File: config.mk
export PLATFORM = asap7
export DESIGN_NAME = match_referee
export DESIGN_NICKNAME = d
export VERILOG_FILES = /design/src/rtl/match_referee_pkg.sv /design/src/rtl/match_referee_point_timer.sv /design/src/rtl/match_referee.sv
export SDC_FILE = /design/constraint.sdc
export NUM_CORES = 1
export LEC_CHECK = 0
export BUFFER_PORTS_ARGS = -buffer_cell BUFx2_ASAP7_75t_R
export CAP_MARGIN = 20
export CORE_ASPECT_RATIO = 0.7
export CORE_MARGIN = 2
export CORE_UTILIZATION = 45
export CORNER = BC
export DETAILED_ROUTE_END_ITERATION = 8
export PLACE_DENSITY = 0.68
export REMOVE_ABC_BUFFERS = 1
export SLEW_MARGIN = 20
export SYNTH_ARGS = -nofsm -noshare
export SYNTH_HDL_FRONTEND = slang
export SYNTH_SLANG_ARGS = --single-unit
File: constraint.sdc
# times in ps, capacitances in fF
create_clock -name clk -period 535 [get_ports clk]
set_input_delay 26.75 -clock clk [delete_from_list [all_inputs] [get_ports clk]]
set_output_delay 26.75 -clock clk [all_outputs]
set_load 0.5 [all_outputs]
File: src/rtl/match_referee_pkg.sv
// match_referee_pkg: shared state, winner encodings and datapath widths for the match referee
package match_referee_pkg;
   typedef enum logic [2:0] {IDLE = 3'd0, SERVE = 3'd1, RALLY = 3'd2, POINT = 3'd3, OVER = 3'd4} state_t;
   typedef enum logic [1:0] {WIN_NONE = 2'b00, WIN_ONE = 2'b01, WIN_TWO = 2'b10} winner_t;
   localparam int SCORE_W = 4;
   localparam int RALLY_W = 8;
endpackage

File: src/rtl/match_referee_point_timer.sv
// point_timer: load/count-down pause timer, done asserts on the last cycle of the pause
module point_timer #(
   parameter int DELAY = 50_000_000
) (
   input  logic clk,
   input  logic rst,
   input  logic i_load,
   input  logic i_en,
   output logic o_done
);
   localparam int W = $clog2(DELAY + 1);
   logic [W-1:0] r_cnt;
   always_ff @(posedge clk)
      if (!rst) r_cnt <= '0;
      else if (i_load) r_cnt <= W'(DELAY - 1);
      else if (i_en && r_cnt != '0) r_cnt <= r_cnt - 1'b1;
   assign o_done = i_en && r_cnt == '0;
endmodule

File: src/rtl/match_referee.sv
// match_referee: serve/rally/point FSM with score keeping for tennis and squash scoring
module match_referee
   import match_referee_pkg::*;
#(
   parameter int WIN_SCORE   = 7,
   parameter int POINT_DELAY = 50_000_000
) (
   input  logic               clk,
   input  logic               rst,
   input  logic               btn_start,
   input  logic               return_one,
   input  logic               return_two,
   input  logic               miss_one,
   input  logic               miss_two,
   input  logic               squash_en,
   output logic               start_game,
   output logic               serve_two,
   output logic [SCORE_W-1:0] score_one,
   output logic [SCORE_W-1:0] score_two,
   output logic [RALLY_W-1:0] rally_count,
   output logic [1:0]         winner,
   output logic [2:0]         phase
);
   localparam logic [SCORE_W-1:0] WIN = SCORE_W'(WIN_SCORE);
   state_t r_state, w_next;
   winner_t r_winner;
   logic [SCORE_W-1:0] r_score_one, r_score_two;
   logic [RALLY_W-1:0] r_rally;
   logic r_serve_two, r_squash, r_hit_valid, r_hit_two;
   logic w_miss, w_start, w_to_point, w_done, w_win_one, w_win_two, w_sq_one, w_pt_one, w_pt_two;
   assign w_miss     = miss_one || miss_two;
   assign w_start    = btn_start && (r_state == IDLE || r_state == OVER);
   assign w_to_point = r_state == RALLY && w_miss;
   assign w_win_one  = r_score_one == WIN;
   assign w_win_two  = r_score_two == WIN;
   // squash: point to the last hitter, or to the server if nobody has returned yet
   assign w_sq_one   = r_hit_valid ? !r_hit_two : !r_serve_two;
   assign w_pt_one   = r_squash ? w_sq_one : (miss_two && !miss_one);
   assign w_pt_two   = r_squash ? !w_sq_one : (miss_one && !miss_two);
   point_timer #(.DELAY(POINT_DELAY)) u_timer (
      .clk   (clk),
      .rst   (rst),
      .i_load(w_to_point),
      .i_en  (r_state == POINT),
      .o_done(w_done)
   );
   always_ff @(posedge clk)
      if (!rst) r_state <= IDLE;
      else r_state <= w_next;
   always_comb begin
      w_next = r_state;
      case (r_state)
         IDLE, OVER: w_next = btn_start ? SERVE : r_state;
         SERVE:      w_next = RALLY;
         RALLY:      w_next = w_miss ? POINT : RALLY;
         POINT:      w_next = w_done ? ((w_win_one || w_win_two) ? OVER : SERVE) : POINT;
         default:    w_next = IDLE;
      endcase
   end
   always_ff @(posedge clk)
      if (!rst) begin
         r_score_one <= '0;
         r_score_two <= '0;
         r_rally     <= '0;
         r_winner    <= WIN_NONE;
         r_serve_two <= 1'b0;
         r_squash    <= 1'b0;
         r_hit_valid <= 1'b0;
         r_hit_two   <= 1'b0;
      end else begin
         if (w_start) begin
            r_score_one <= '0;
            r_score_two <= '0;
            r_rally     <= '0;
            r_winner    <= WIN_NONE;
            r_serve_two <= 1'b0;
            r_squash    <= squash_en;
         end
         if (r_state == SERVE) begin
            r_rally     <= '0;
            r_hit_valid <= 1'b0;
         end
         if (r_state == RALLY && !w_miss && (return_one || return_two)) begin
            r_rally     <= &r_rally ? r_rally : r_rally + 1'b1;
            r_hit_valid <= 1'b1;
            r_hit_two   <= !return_one;
         end
         if (w_to_point) begin
            if (w_pt_one && !w_win_one) r_score_one <= r_score_one + 1'b1;
            if (w_pt_two && !w_win_two) r_score_two <= r_score_two + 1'b1;
            if (w_pt_one || w_pt_two) r_serve_two <= w_pt_one;
         end
         if (r_state == POINT && w_done && (w_win_one || w_win_two))
            r_winner <= w_win_one ? WIN_ONE : WIN_TWO;
      end
   assign start_game  = r_state == SERVE;
   assign serve_two   = r_serve_two;
   assign score_one   = r_score_one;
   assign score_two   = r_score_two;
   assign rally_count = r_rally;
   assign winner      = r_winner;
   assign phase       = r_state;
endmodule

; ---- Word level (Yosys, flattened, before mapping)
; Cells that the tools add are included.
; W data, S select, Z words.
[word_totals]
out_inout_bits = 23
reg_bits = 51
[classes]
mux = 28
eq_ne = 8
n_reduce_logical = 37
bitwise = 1
addsub = 4
[op_table]
columns = cell, count
row1 = $mux W26, 2
row2 = $mux W8, 4
row3 = $logic_not A26 Y1, 1
row4 = $reduce_bool A26 Y1, 1
row5 = $sub A26 B1 Y26 const B, 1
row6 = $mux W4, 6
row7 = $logic_and A1 B1 Y1, 12
row8 = $pmux W3 S4, 1
row9 = $logic_not A1 Y1, 9
row10 = $mux W1, 9
row11 = $mux W3, 3
row12 = $add A4 B1 Y4 const B, 2
row13 = $add A8 B1 Y8 const B, 1
row14 = $eq A4 B3 Y1 const B, 2
row15 = $reduce_and A8 Y1, 1
row16 = $eq A3 B2 Y1 const B, 2
row17 = $mux W2, 3
row18 = $reduce_bool A2 Y1, 3
row19 = $logic_or A1 B1 Y1, 5
row20 = $ne A2 B2 Y1 const B, 2
row21 = $reduce_or A2 Y1, 2
row22 = $eq A3 B1 Y1 const B, 1
row23 = $eq A3 B3 Y1 const B, 1
row24 = $logic_not A3 Y1, 1
row25 = 3 further kinds, 3

; ---- Logic depth before layout (Yosys ltp)
; Gate-level depths: netlist of run 1.
[logic_depth]
ltp_word = 7
depth_mapped = 8

; ---- Hierarchy
; Synthesis of run 1 repeated with hierarchy kept, for this count alone.
[unflattened]
cells_unflattened = 336
hier_area_um2 = 42.049
[by_module_without_submodules]
columns = module, n_inst, area_per_inst_um2, cells_per_inst, seq_area_each_um2
row1 = point_timer, 1, 22.074, 166, 7.582
row2 = match_referee, 1, 19.975, 170, 7.290

; ---- Worst setup path after synthesis of run 1
; Ideal clock, no wire load.
[synth_path]
kind = flip-flop to flip-flop
startpoint = register u_timer.r_cnt[4]
endpoint = register u_timer.r_cnt[2]
path_stages_with_launch = 7
t_arrival_ps = 190.0
slack_ps = 334.9
required_ps = 524.9
synth_period_minus_slack_ps = 200.1
setup_ps = 10.1
cell_sequence = DFFHQNx1 > AND4x1 > AND5x2 > AOI21x1 > BUFx6f > OR3x1 > OA211x2
[synth_between]
elab_chain_len = 3
[synth_lines]
columns = element, line_no
row1 = "start, declared", match_referee_point_timer.sv:12  ; logic [W-1:0] r_cnt;
row2 = "start signal, assigned", match_referee_point_timer.sv:15  ; else if (i_load) r_cnt <= W'(DELAY - 1);
row3 = "start signal, assigned", match_referee_point_timer.sv:16  ; else if (i_en && r_cnt != '0) r_cnt <= r_cnt - 1'b1;
row4 = $reduce_bool A26 Y1, match_referee_point_timer.sv:16
row5 = $logic_and A1 B1 Y1, match_referee_point_timer.sv:16
row6 = $reduce_bool A2 Y1 (no source line), n/a
; No other way between the ends.
; A chain may end at the register's enable or synchronous reset.

; ---- Worst setup path in the final report of run 1
[layout_path]
startpoint = register r_state[0], in the netlist phase[0]
endpoint = register r_score_one[2], in the netlist score_one[2]
[layout_between]
elab_chain_len = 6
[layout_lines]
columns = element, line_no
row1 = "start, declared", match_referee.sv:25  ; state_t r_state, w_next;
row2 = "start signal, assigned", match_referee.sv:49  ; else r_state <= w_next;
row3 = $eq A3 B3 Y1 or $logic_not A3 Y1 (tied branches), match_referee.sv:32  ; assign w_start = btn_start && (r_state == IDLE || r_state == OVER);
row4 = $logic_or A1 B1 Y1, match_referee.sv:32
row5 = $logic_and A1 B1 Y1, match_referee.sv:32
row6 = $mux W4, match_referee.sv:71  ; if (w_start) begin
row7 = $mux W4, match_referee.sv:89  ; if (w_pt_one && !w_win_one) r_score_one <= r_score_one + 1'b1;
row8 = $mux W4 *, match_referee.sv:88  ; if (w_to_point) begin
row9 = "end signal, assigned", match_referee.sv:89
row10 = "end, declared", match_referee.sv:27  ; logic [SCORE_W-1:0] r_score_one, r_score_two;
; Every way passes the cells marked *; elsewhere a longest branch is shown, timed or not.

==> results.md, run 1 <==
Setup path:
- The critical path launch point is phase[0]$_SDFFE_PN0P_.
- STA classifies the critical path endpoint as a flop.
- The startpoint of the worst register-to-register path is phase[0]$_SDFFE_PN0P_.
- The critical path goes through INVx2 -> OR4x1 -> OR4x1 -> OR3x1 -> AOI21x1.
- The data arrival at the endpoint of the critical path is around 280 ps.
- The largest single stage delay on the critical path is 66 ps.
- In this run the worst path has a maximum fanout of 15.
- The path type of the worst setup path is flop to flop.
- In this design, the critical path's most frequently occurring cell is OR4x1.
- The worst endpoint required time is 571 ps.
- The worst-path cell with the longest stage delay is OR4x1.
- STA classifies the critical path startpoint as a flop.

Synthesis:
- The number of flip-flops and latches in the synthesized netlist is 51.
- The share of the Yosys chip area taken by registers is 0.3516.
- The count of distinct cell types in the synthesized netlist is 37.
- The mean instance size in the synthesized netlist is 0.1248 um2.
- The cell area after synthesis is 42.30 um2.
- The count of yosys warnings during synthesis is 1.
- The synthesized instance count is 339.

Power and ir drop:
- The design draws 407.4 uW.
- For this design the ratio of total power to cell area is 8953 nW/um2.
- IR analysis of the VDD net gives a maximum drop of between 1.5 and 2 mV.
- The leakage power is 29.13 nW.

STA:
- The number of setup violations in the final report is 0.
- Based on the critical path, the design can be clocked at up to 4056 MHz.
- For the final database, setup skew stands at 2.640 ps.
- The final period utilization is 0.4609.
- The number of endpoints with negative hold slack in the final report is 0.
- Adding up every negative setup slack in the final design gives 0 ps.
- Setup repair after global routing left no endpoint under its margin.
- The headroom to the max-slew limit is 0.6352.
- The max-slew violation total from the final report is 0.
- Counting I/O delays and the setup requirement, the final critical path takes 246.6 ps.
- The slew of the pin with the lowest slew margin is between 100 and 150 ps.

Clock network:
- The H-tree was split into 2 levels.
- The maximum clock insertion buffer count is 2.
- In this run, CTS created clock tree buffers numbering 5.
- The insertion delay of the later-clocked pin in the worst-skew pair is 44 ps.
- The count of cells resized by post-cts repair is 0.
- The clock slew at the register clock pins of the worst setup and hold paths is approximately 20 ps.
- The tree built by TritonCTS fans out to 51 sinks.
- The tree is rooted in a BUFx4.
- TritonCTS built the clock tree.

Route:
- For this block, the via count after detailed routing is 3122.
- The average wire length per cell after detail routing is between 1.5 and 2 um.
- The detailed router finished its first iteration with 109 violations.
- The number of nets with antenna violations after detailed routing is 0.
- For this run, design rule violations remaining after detail routing come to 0.
- The number of detailed-routing iterations run before antenna repair is 3.
- The final wirelength is around 820 um.
- The average vias per placed instance is approximately 7.4.

GRT:
- For this run the aggregate overflow at the end of global routing stands at 0.
- The first-pass GRT wire length is 1.310 mm.
- The number of global-route vias before repair was approximately 2.8k.
- For this run, the total global-route usage over all layers was measured as 0.05203.
- Entering global routing, the biggest net connects 30 pins.

Layout:
- The fraction of layout instances using a drive strength above 1 is 0.2920.
- The area growth from synthesis to layout is 7.583%.
- The library cells used most frequently in the layout, excluding fill and tap cells, are DFFHQNx1 (51), INVx1 (38), BUFx2 (33), AND3x1 (31), NAND2x1 (25).
- At the end of the flow, the number of nets in the layout was 370.
- The leading cell type in the layout, fill and taps excluded is DFFHQNx1.
- The antenna cell count is 0.

Run:
- The reported max-cap violation count is 0.

Min path:
- The min-delay analysis places its worst path in the category primary input to flop.
- In this run the most critical hold path is launched from return_two.

Floorplan:
- The die covers around 190 um2.
- The initial utilization of the core area, before any placement, comes to 0.4696.
- The die outline width is approximately 16 um.
- In this run the count of I/O pins placed on the die edge is 31.
- Row generation in the floorplan step produced 29 rows.
- The floorplan step defined a core boundary enclosing ~90 um2.
- The die is about 12 um tall.

Placement:
- The final weighted congestion of routability-driven global placement is approximately 0.56.
- The half-perimeter wire length of the detailed placement result is 594.7 um.
- During placement, the flow inserted port buffers numbering 30.

Outcome:
- The run finished with clean final reports.
[cell families after synthesis]
group	count (synthesis)	share of synthesized area
buf+inv	57	0.08204
flops	51	0.3516
simple gates	151	0.3454
compound gates	76	0.2058
xor+xnor	4	0.01517
[registers in the layout, summed over array words and instances, names as in the netlist]
name           flops
phase              3
score_two          4
winner             2
r_hit_valid        1
rally_count        8
u_timer.r_cnt     26
score_one          4
r_hit_two          1
r_squash           1
serve_two          1
[timing repair]
action | 4_1_cts | 5_1_grt
setup buffers | 0 | 0
hold endpoints to repair | 1 | 1
hold buffers | 1 | 1
[Yosys cell counts, drive strengths merged]
cell type | count | area [um2]
INV | 41 | 1.837
OR3 | 16 | 1.414
AND3 | 34 | 3.120
OR4 | 6 | 0.6124
AO221 | 1 | 0.1458
AND2 | 14 | 1.225
AO21 | 17 | 1.487
DFFHQN | 51 | 14.87
AOI211 | 4 | 0.6998
NAND3 | 3 | 0.4811
OAI21 | 7 | 0.8165
OA22 | 1 | 0.1458
AO32 | 2 | 0.2333
XNOR2 | 4 | 0.6415
AOI221 | 1 | 0.2041
NOR2 | 14 | 1.225
AOI22 | 2 | 0.2916
OR2 | 9 | 0.7873
AND4 | 17 | 1.735
NAND2 | 25 | 2.187
NOR3 | 3 | 0.4811
BUF | 16 | 1.633
OA211 | 13 | 1.516
AOI21 | 10 | 1.166
AND5 | 5 | 0.7582
AO31 | 1 | 0.2333
AO22 | 1 | 0.1312
OR5 | 5 | 0.5832
OA21 | 16 | 1.633
[critical path, delay by kind of cell, from the launching register on]
kind	cells	cell delay, ps
compound gates	1	9
buf+inv	1	17
simple gates	3	148
flops	1	60
[final cells by class]
type / count / area (um2)
Fill cell: 478 / 44.56
Clock buffer: 8 / 0.8165
Inverter: 41 / 1.837
Timing Repair Buffer: 32 / 2.333
Tap cell: 58 / 1.691
Multi-Input combinational cell: 231 / 23.95
Sequential cell: 51 / 14.87
[where the power goes]
part | total (mW) | switching, mW | internal (mW)
Clock | 0.0801 | 0.0462 | 0.0339
Combinational | 0.151 | 0.0851 | 0.0654
Sequential | 0.177 | 0.0152 | 0.162
[final timing paths]
check / to / slack (ps) / depth (start not counted)
setup / recovery: score_one[2]$_SDFF_PN0_ / 288 / 5
hold / removal: r_hit_two$_SDFFE_PN0P_ / 6 / 3
setup reg to reg: score_one[2]$_SDFF_PN0_ / 288 / 5
hold reg to reg: score_two[3]$_SDFF_PN0_ / 37 / 1
[metal layers]
layer	track usage	wire [um]	vias to the layer above
M7	0	0	-
M6	0	0	0
M5	0.01396	27	0
M4	0.02197	78	26
M3	0.08665	344	160
M2	0.1325	370	1693
M1	-	-	1243
[stage by stage]
stage          cells  setup WS (ps)    util  hold WS, ps  area, um2
6_report         421          288.4  0.5053        6.440      45.50
3_3_place_gp     411          292.8  0.4946        36.55      44.54
4_1_cts          420          291.4  0.5045      0.09481      45.43
2_1_floorplan    323          306.3       -        26.21      40.66
5_1_grt          421          278.5  0.5053        4.735      45.50
3_5_place_dp     411          289.7  0.4946        36.98      44.54
(Power assumes the default switching activity.)
==> run 2, diff against run 1 <==
PLACE_DENSITY = 0.71   (was 0.68)
clock period = 210 ps   (was 535 ps; I/O delays follow)
==> run 2 against run 1 <==
  * Total power grew to 2.7 times the previous value
  * Critical path depth is the same
  * Non-clock buffer count grew 44
  * Worst hold slack lost 5.0 ps
  * Clock power grew to 2.7 times the previous value
  * Count of clock-buffer cells in the layout shrank 1
  * Final area grew 8.4%
  * Sequential cell count is the same
  * Wire length grew 5.8%
  * Critical path type unchanged
  * Highest routed layer unchanged
==> results.md, run 2 (synthesized netlist as in run 1, its figures left out) <==
Setup path:
- The kind of start point of the critical path is a flop.
- The largest driver fanout on the critical path is 12 (-3).
- The worst setup path is of the flop to flop kind.
- The worst endpoint required time came to 242 ps (-329 ps).
- The endpoint kind of the worst setup timing path is a flop.
- The count of cells along the worst register-to-register path was 5 (unchanged).
- The setup slack on the worst flop-to-flop path is 13 ps (-276 ps).
- The startpoint of the worst register-to-register path is u_timer.r_cnt[4]$_SDFFE_PN0P_.
- The worst register-to-register path ends at winner[1]$_SDFFE_PN0P_.
- The data arrival at the endpoint of the critical path is 229 ps (-53 ps).

Route:
- The average wire length per cell after detail routing was 1.873 um (-4.0%).
- The final wirelength was 869 um (+5.8%).
- The number of detailed-routing iterations run before antenna repair is 4 (+1).
- The average vias per placed instance is 7.172 (-3.3%).
- The iteration-0 DRC count of the detailed router is 94 (-14%).
- The number of remaining DRC errors came to 0 (unchanged).
- The via count of the routed design is 3328 (+6.6%).
- The number of nets with antenna violations after detailed routing was 0 (unchanged).

Clock network:
- The insertion delay of the later-clocked pin in the worst-skew pair is 44 ps (about the same).
- The TritonCTS clock tree is built.
- The root buffer cell is BUFx4.
- The clock slew at the register clock pins of the worst setup and hold paths is 21 ps (about the same).
- The number of CTS-inserted buffers is 5 (unchanged).
- The maximum clock insertion buffer count is 2 (unchanged).
- The count of cells resized by post-cts repair is 0 (unchanged).
- The number of H-tree levels is 2 (unchanged).
- The number of sinks on the clock net is 51 (unchanged).

Power and ir drop:
- The total internal power is 722.2 uW (+180%).
- The leakage power is 34.13 nW (+17%).
- The power spent charging and discharging nets was 385.9 uW (+160%).
- The sequential fraction of design power is 0.391 (-0.043).
- The clock share of power came to 0.196 (about the same).
- The worst voltage drop across the vdd grid is 5.874 mV (+200%).
- The areal power density over the cells is 22470 nW/um2 (+150%).
- The fraction of power spent switching nets is 0.3482 (-0.01135).
- The part of the total power dissipated in combinational logic is 0.413 (+0.043).

Floorplan:
- The starting density of the core is 0.4696 (unchanged).
- The die outline width was 15.59 um (unchanged).
- The row count is 29 (unchanged).
- The count of pins on the block boundary is 31 (unchanged).
- The floorplan die area is 188.8 um2 (unchanged).
- The chip height came to 12.11 um (unchanged).
- The core area came to 90.06 um2 (unchanged).

GRT:
- The first-pass GRT wire length is 1.415 mm (+8.0%).
- The aggregate global routing overflow is 0 (unchanged).
- The maximum number of pins on one net before global-route repair is 20 (-33%).
- The total track usage is 0.05574 (+0.003716).
- The number of global-route vias before repair came to 3034 (+9.9%).

Layout:
- The area growth from synthesis to layout is 16.61%.
- The number of nets in the finished design is 414 (+12%).
- The antenna cell count is 0 (unchanged).
- More flip-flops sit in one register than any other, and that register is u_timer.r_cnt.
- The leading cell type in the layout, fill and taps excluded is DFFHQNx1.
- The utilization after layout came to 0.5477 (+0.04242).
- The fraction of layout instances using a drive strength above 1 was 0.3670 (+0.07498).
- The flip-flop count of the largest register, all copies and words added came to 26 (unchanged).
- The top cell types in the final layout, fill and taps aside, are DFFHQNx1 (51), BUFx3 (39), INVx1 (38), BUFx2 (37), AND3x1 (31).

Min path:
- For hold timing, the worst endpoint is r_hit_two$_SDFFE_PN0P_.
- The kind of path behind the tightest hold check is primary input to flop.
- The number of instances on the worst hold path is 4 (+1).
- The hold path startpoint is return_two.

STA:
- The max-slew violation total from the final report came to 0 (unchanged).
- Setup repair after global routing left no endpoint under its margin.
- The final period utilization is 0.9401 (+0.4792).
- The peak clock frequency supported by timing is 5066 MHz (+25%).
- The number of setup violations in the final report is 0 (unchanged).
- The clock skew came to 3.066 ps (+0.4257 ps).
- The number of endpoints with negative hold slack in the final report is 0 (unchanged).
- The post-route setup TNS is 0 ps (unchanged).
- The headroom to the max-slew limit was 0.7534 (+0.1182).
- The slew of the pin with the lowest slew margin is 78.91 ps (-37.82 ps).
- The final critical path time including I/O delays and setup was 197.4 ps (-49.16 ps).

Run:
- The reported max-cap violation count was 0 (unchanged).

Placement:
- The final weighted congestion of routability-driven global placement is 0.6006 (+6.4%).
- The half-perimeter wire length of the detailed placement result is 669.6 um (+13%).
- The quantity of I/O buffers inserted on ports was 30 (unchanged).

Outcome:
- The flow ran to the end, and the final reports show no timing, DRC or antenna violations.
## run 2: changes by cell type in the layout (fill, tap and decap cells not counted), sizes merged
| cell | before | now |
|---|---|---|
| BUF | 40 | 83 |
## run 2: layout make-up
type                            count  area [um2]
Inverter                           41       1.837
Clock buffer                        7      0.8602
Multi-Input combinational cell    231       23.95
Tap cell                           58       1.691
Fill cell                         492       40.74
Timing Repair Buffer               76       6.109
Sequential cell                    51       14.87
## run 2: per-stage QoR
step	area [um2]	total power, mW	hold WS, ps	cells	setup WS (ps)
detailed placement	47.95	0.8988	29.56	450	10.93
finish	49.32	1.108	1.432	464	12.59
global placement	47.95	0.8952	29.11	450	13.62
global route	49.32	1.140	1.441	464	7.112
CTS	49.32	1.108	0.7026	464	14.96
floorplan	40.66	0.7941	9.962	323	-18.67
## run 2: routing by layer
metal  wire length [um]  global-route usage  vias to the layer above
M6                    0                   0                        0
M4                   89             0.01927                       27
M1                    -                   -                     1330
M5                   24             0.01182                        0
M2                  382              0.1418                     1775
M3                  373             0.09848                      196
M7                    0                   0                        -
## run 2: critical path: stages (launching register included)
cell and delay (ps):
DFFHQNx1 44, AND4x1 34, AND2x2 28, NAND3x1 31, OR3x1 33, AOI211x1 13
## run 2: worst max-delay path by stage
stage / from / to / slack, ps / cells past startpoint
global route: u_timer.r_cnt[8]$_SDFFE_PP0P_ / u_timer.r_cnt[3]$_SDFFE_PN0P_ / 7 / 6
finish: u_timer.r_cnt[4]$_SDFFE_PN0P_ / winner[1]$_SDFFE_PN0P_ / 13 / 5
floorplan: phase[0]$_SDFFE_PN0P_ / score_one[2]$_SDFF_PN0_ / -19 / 5
CTS: u_timer.r_cnt[4]$_SDFFE_PN0P_ / u_timer.r_cnt[12]$_SDFFE_PN0P_ / 15 / 5
detailed placement: u_timer.r_cnt[4]$_SDFFE_PN0P_ / u_timer.r_cnt[3]$_SDFFE_PN0P_ / 11 / 6
global placement: u_timer.r_cnt[9]$_SDFFE_PP0P_ / u_timer.r_cnt[7]$_SDFFE_PP0P_ / 14 / 6
## run 2: power groups by stage
stage	Sequential, mW	Clock (mW)	Combinational, mW
after detailed placement	0.448	0	0.450
after floorplan	0.460	0	0.334
after global placement	0.448	0	0.447
after CTS	0.434	0.220	0.455
after global routing	0.435	0.231	0.474
final	0.434	0.217	0.457
## run 2: timing repair
item,CTS,global route
hold buffers,7,0
endpoints found under the hold margin,9,0
setup buffers,0,0
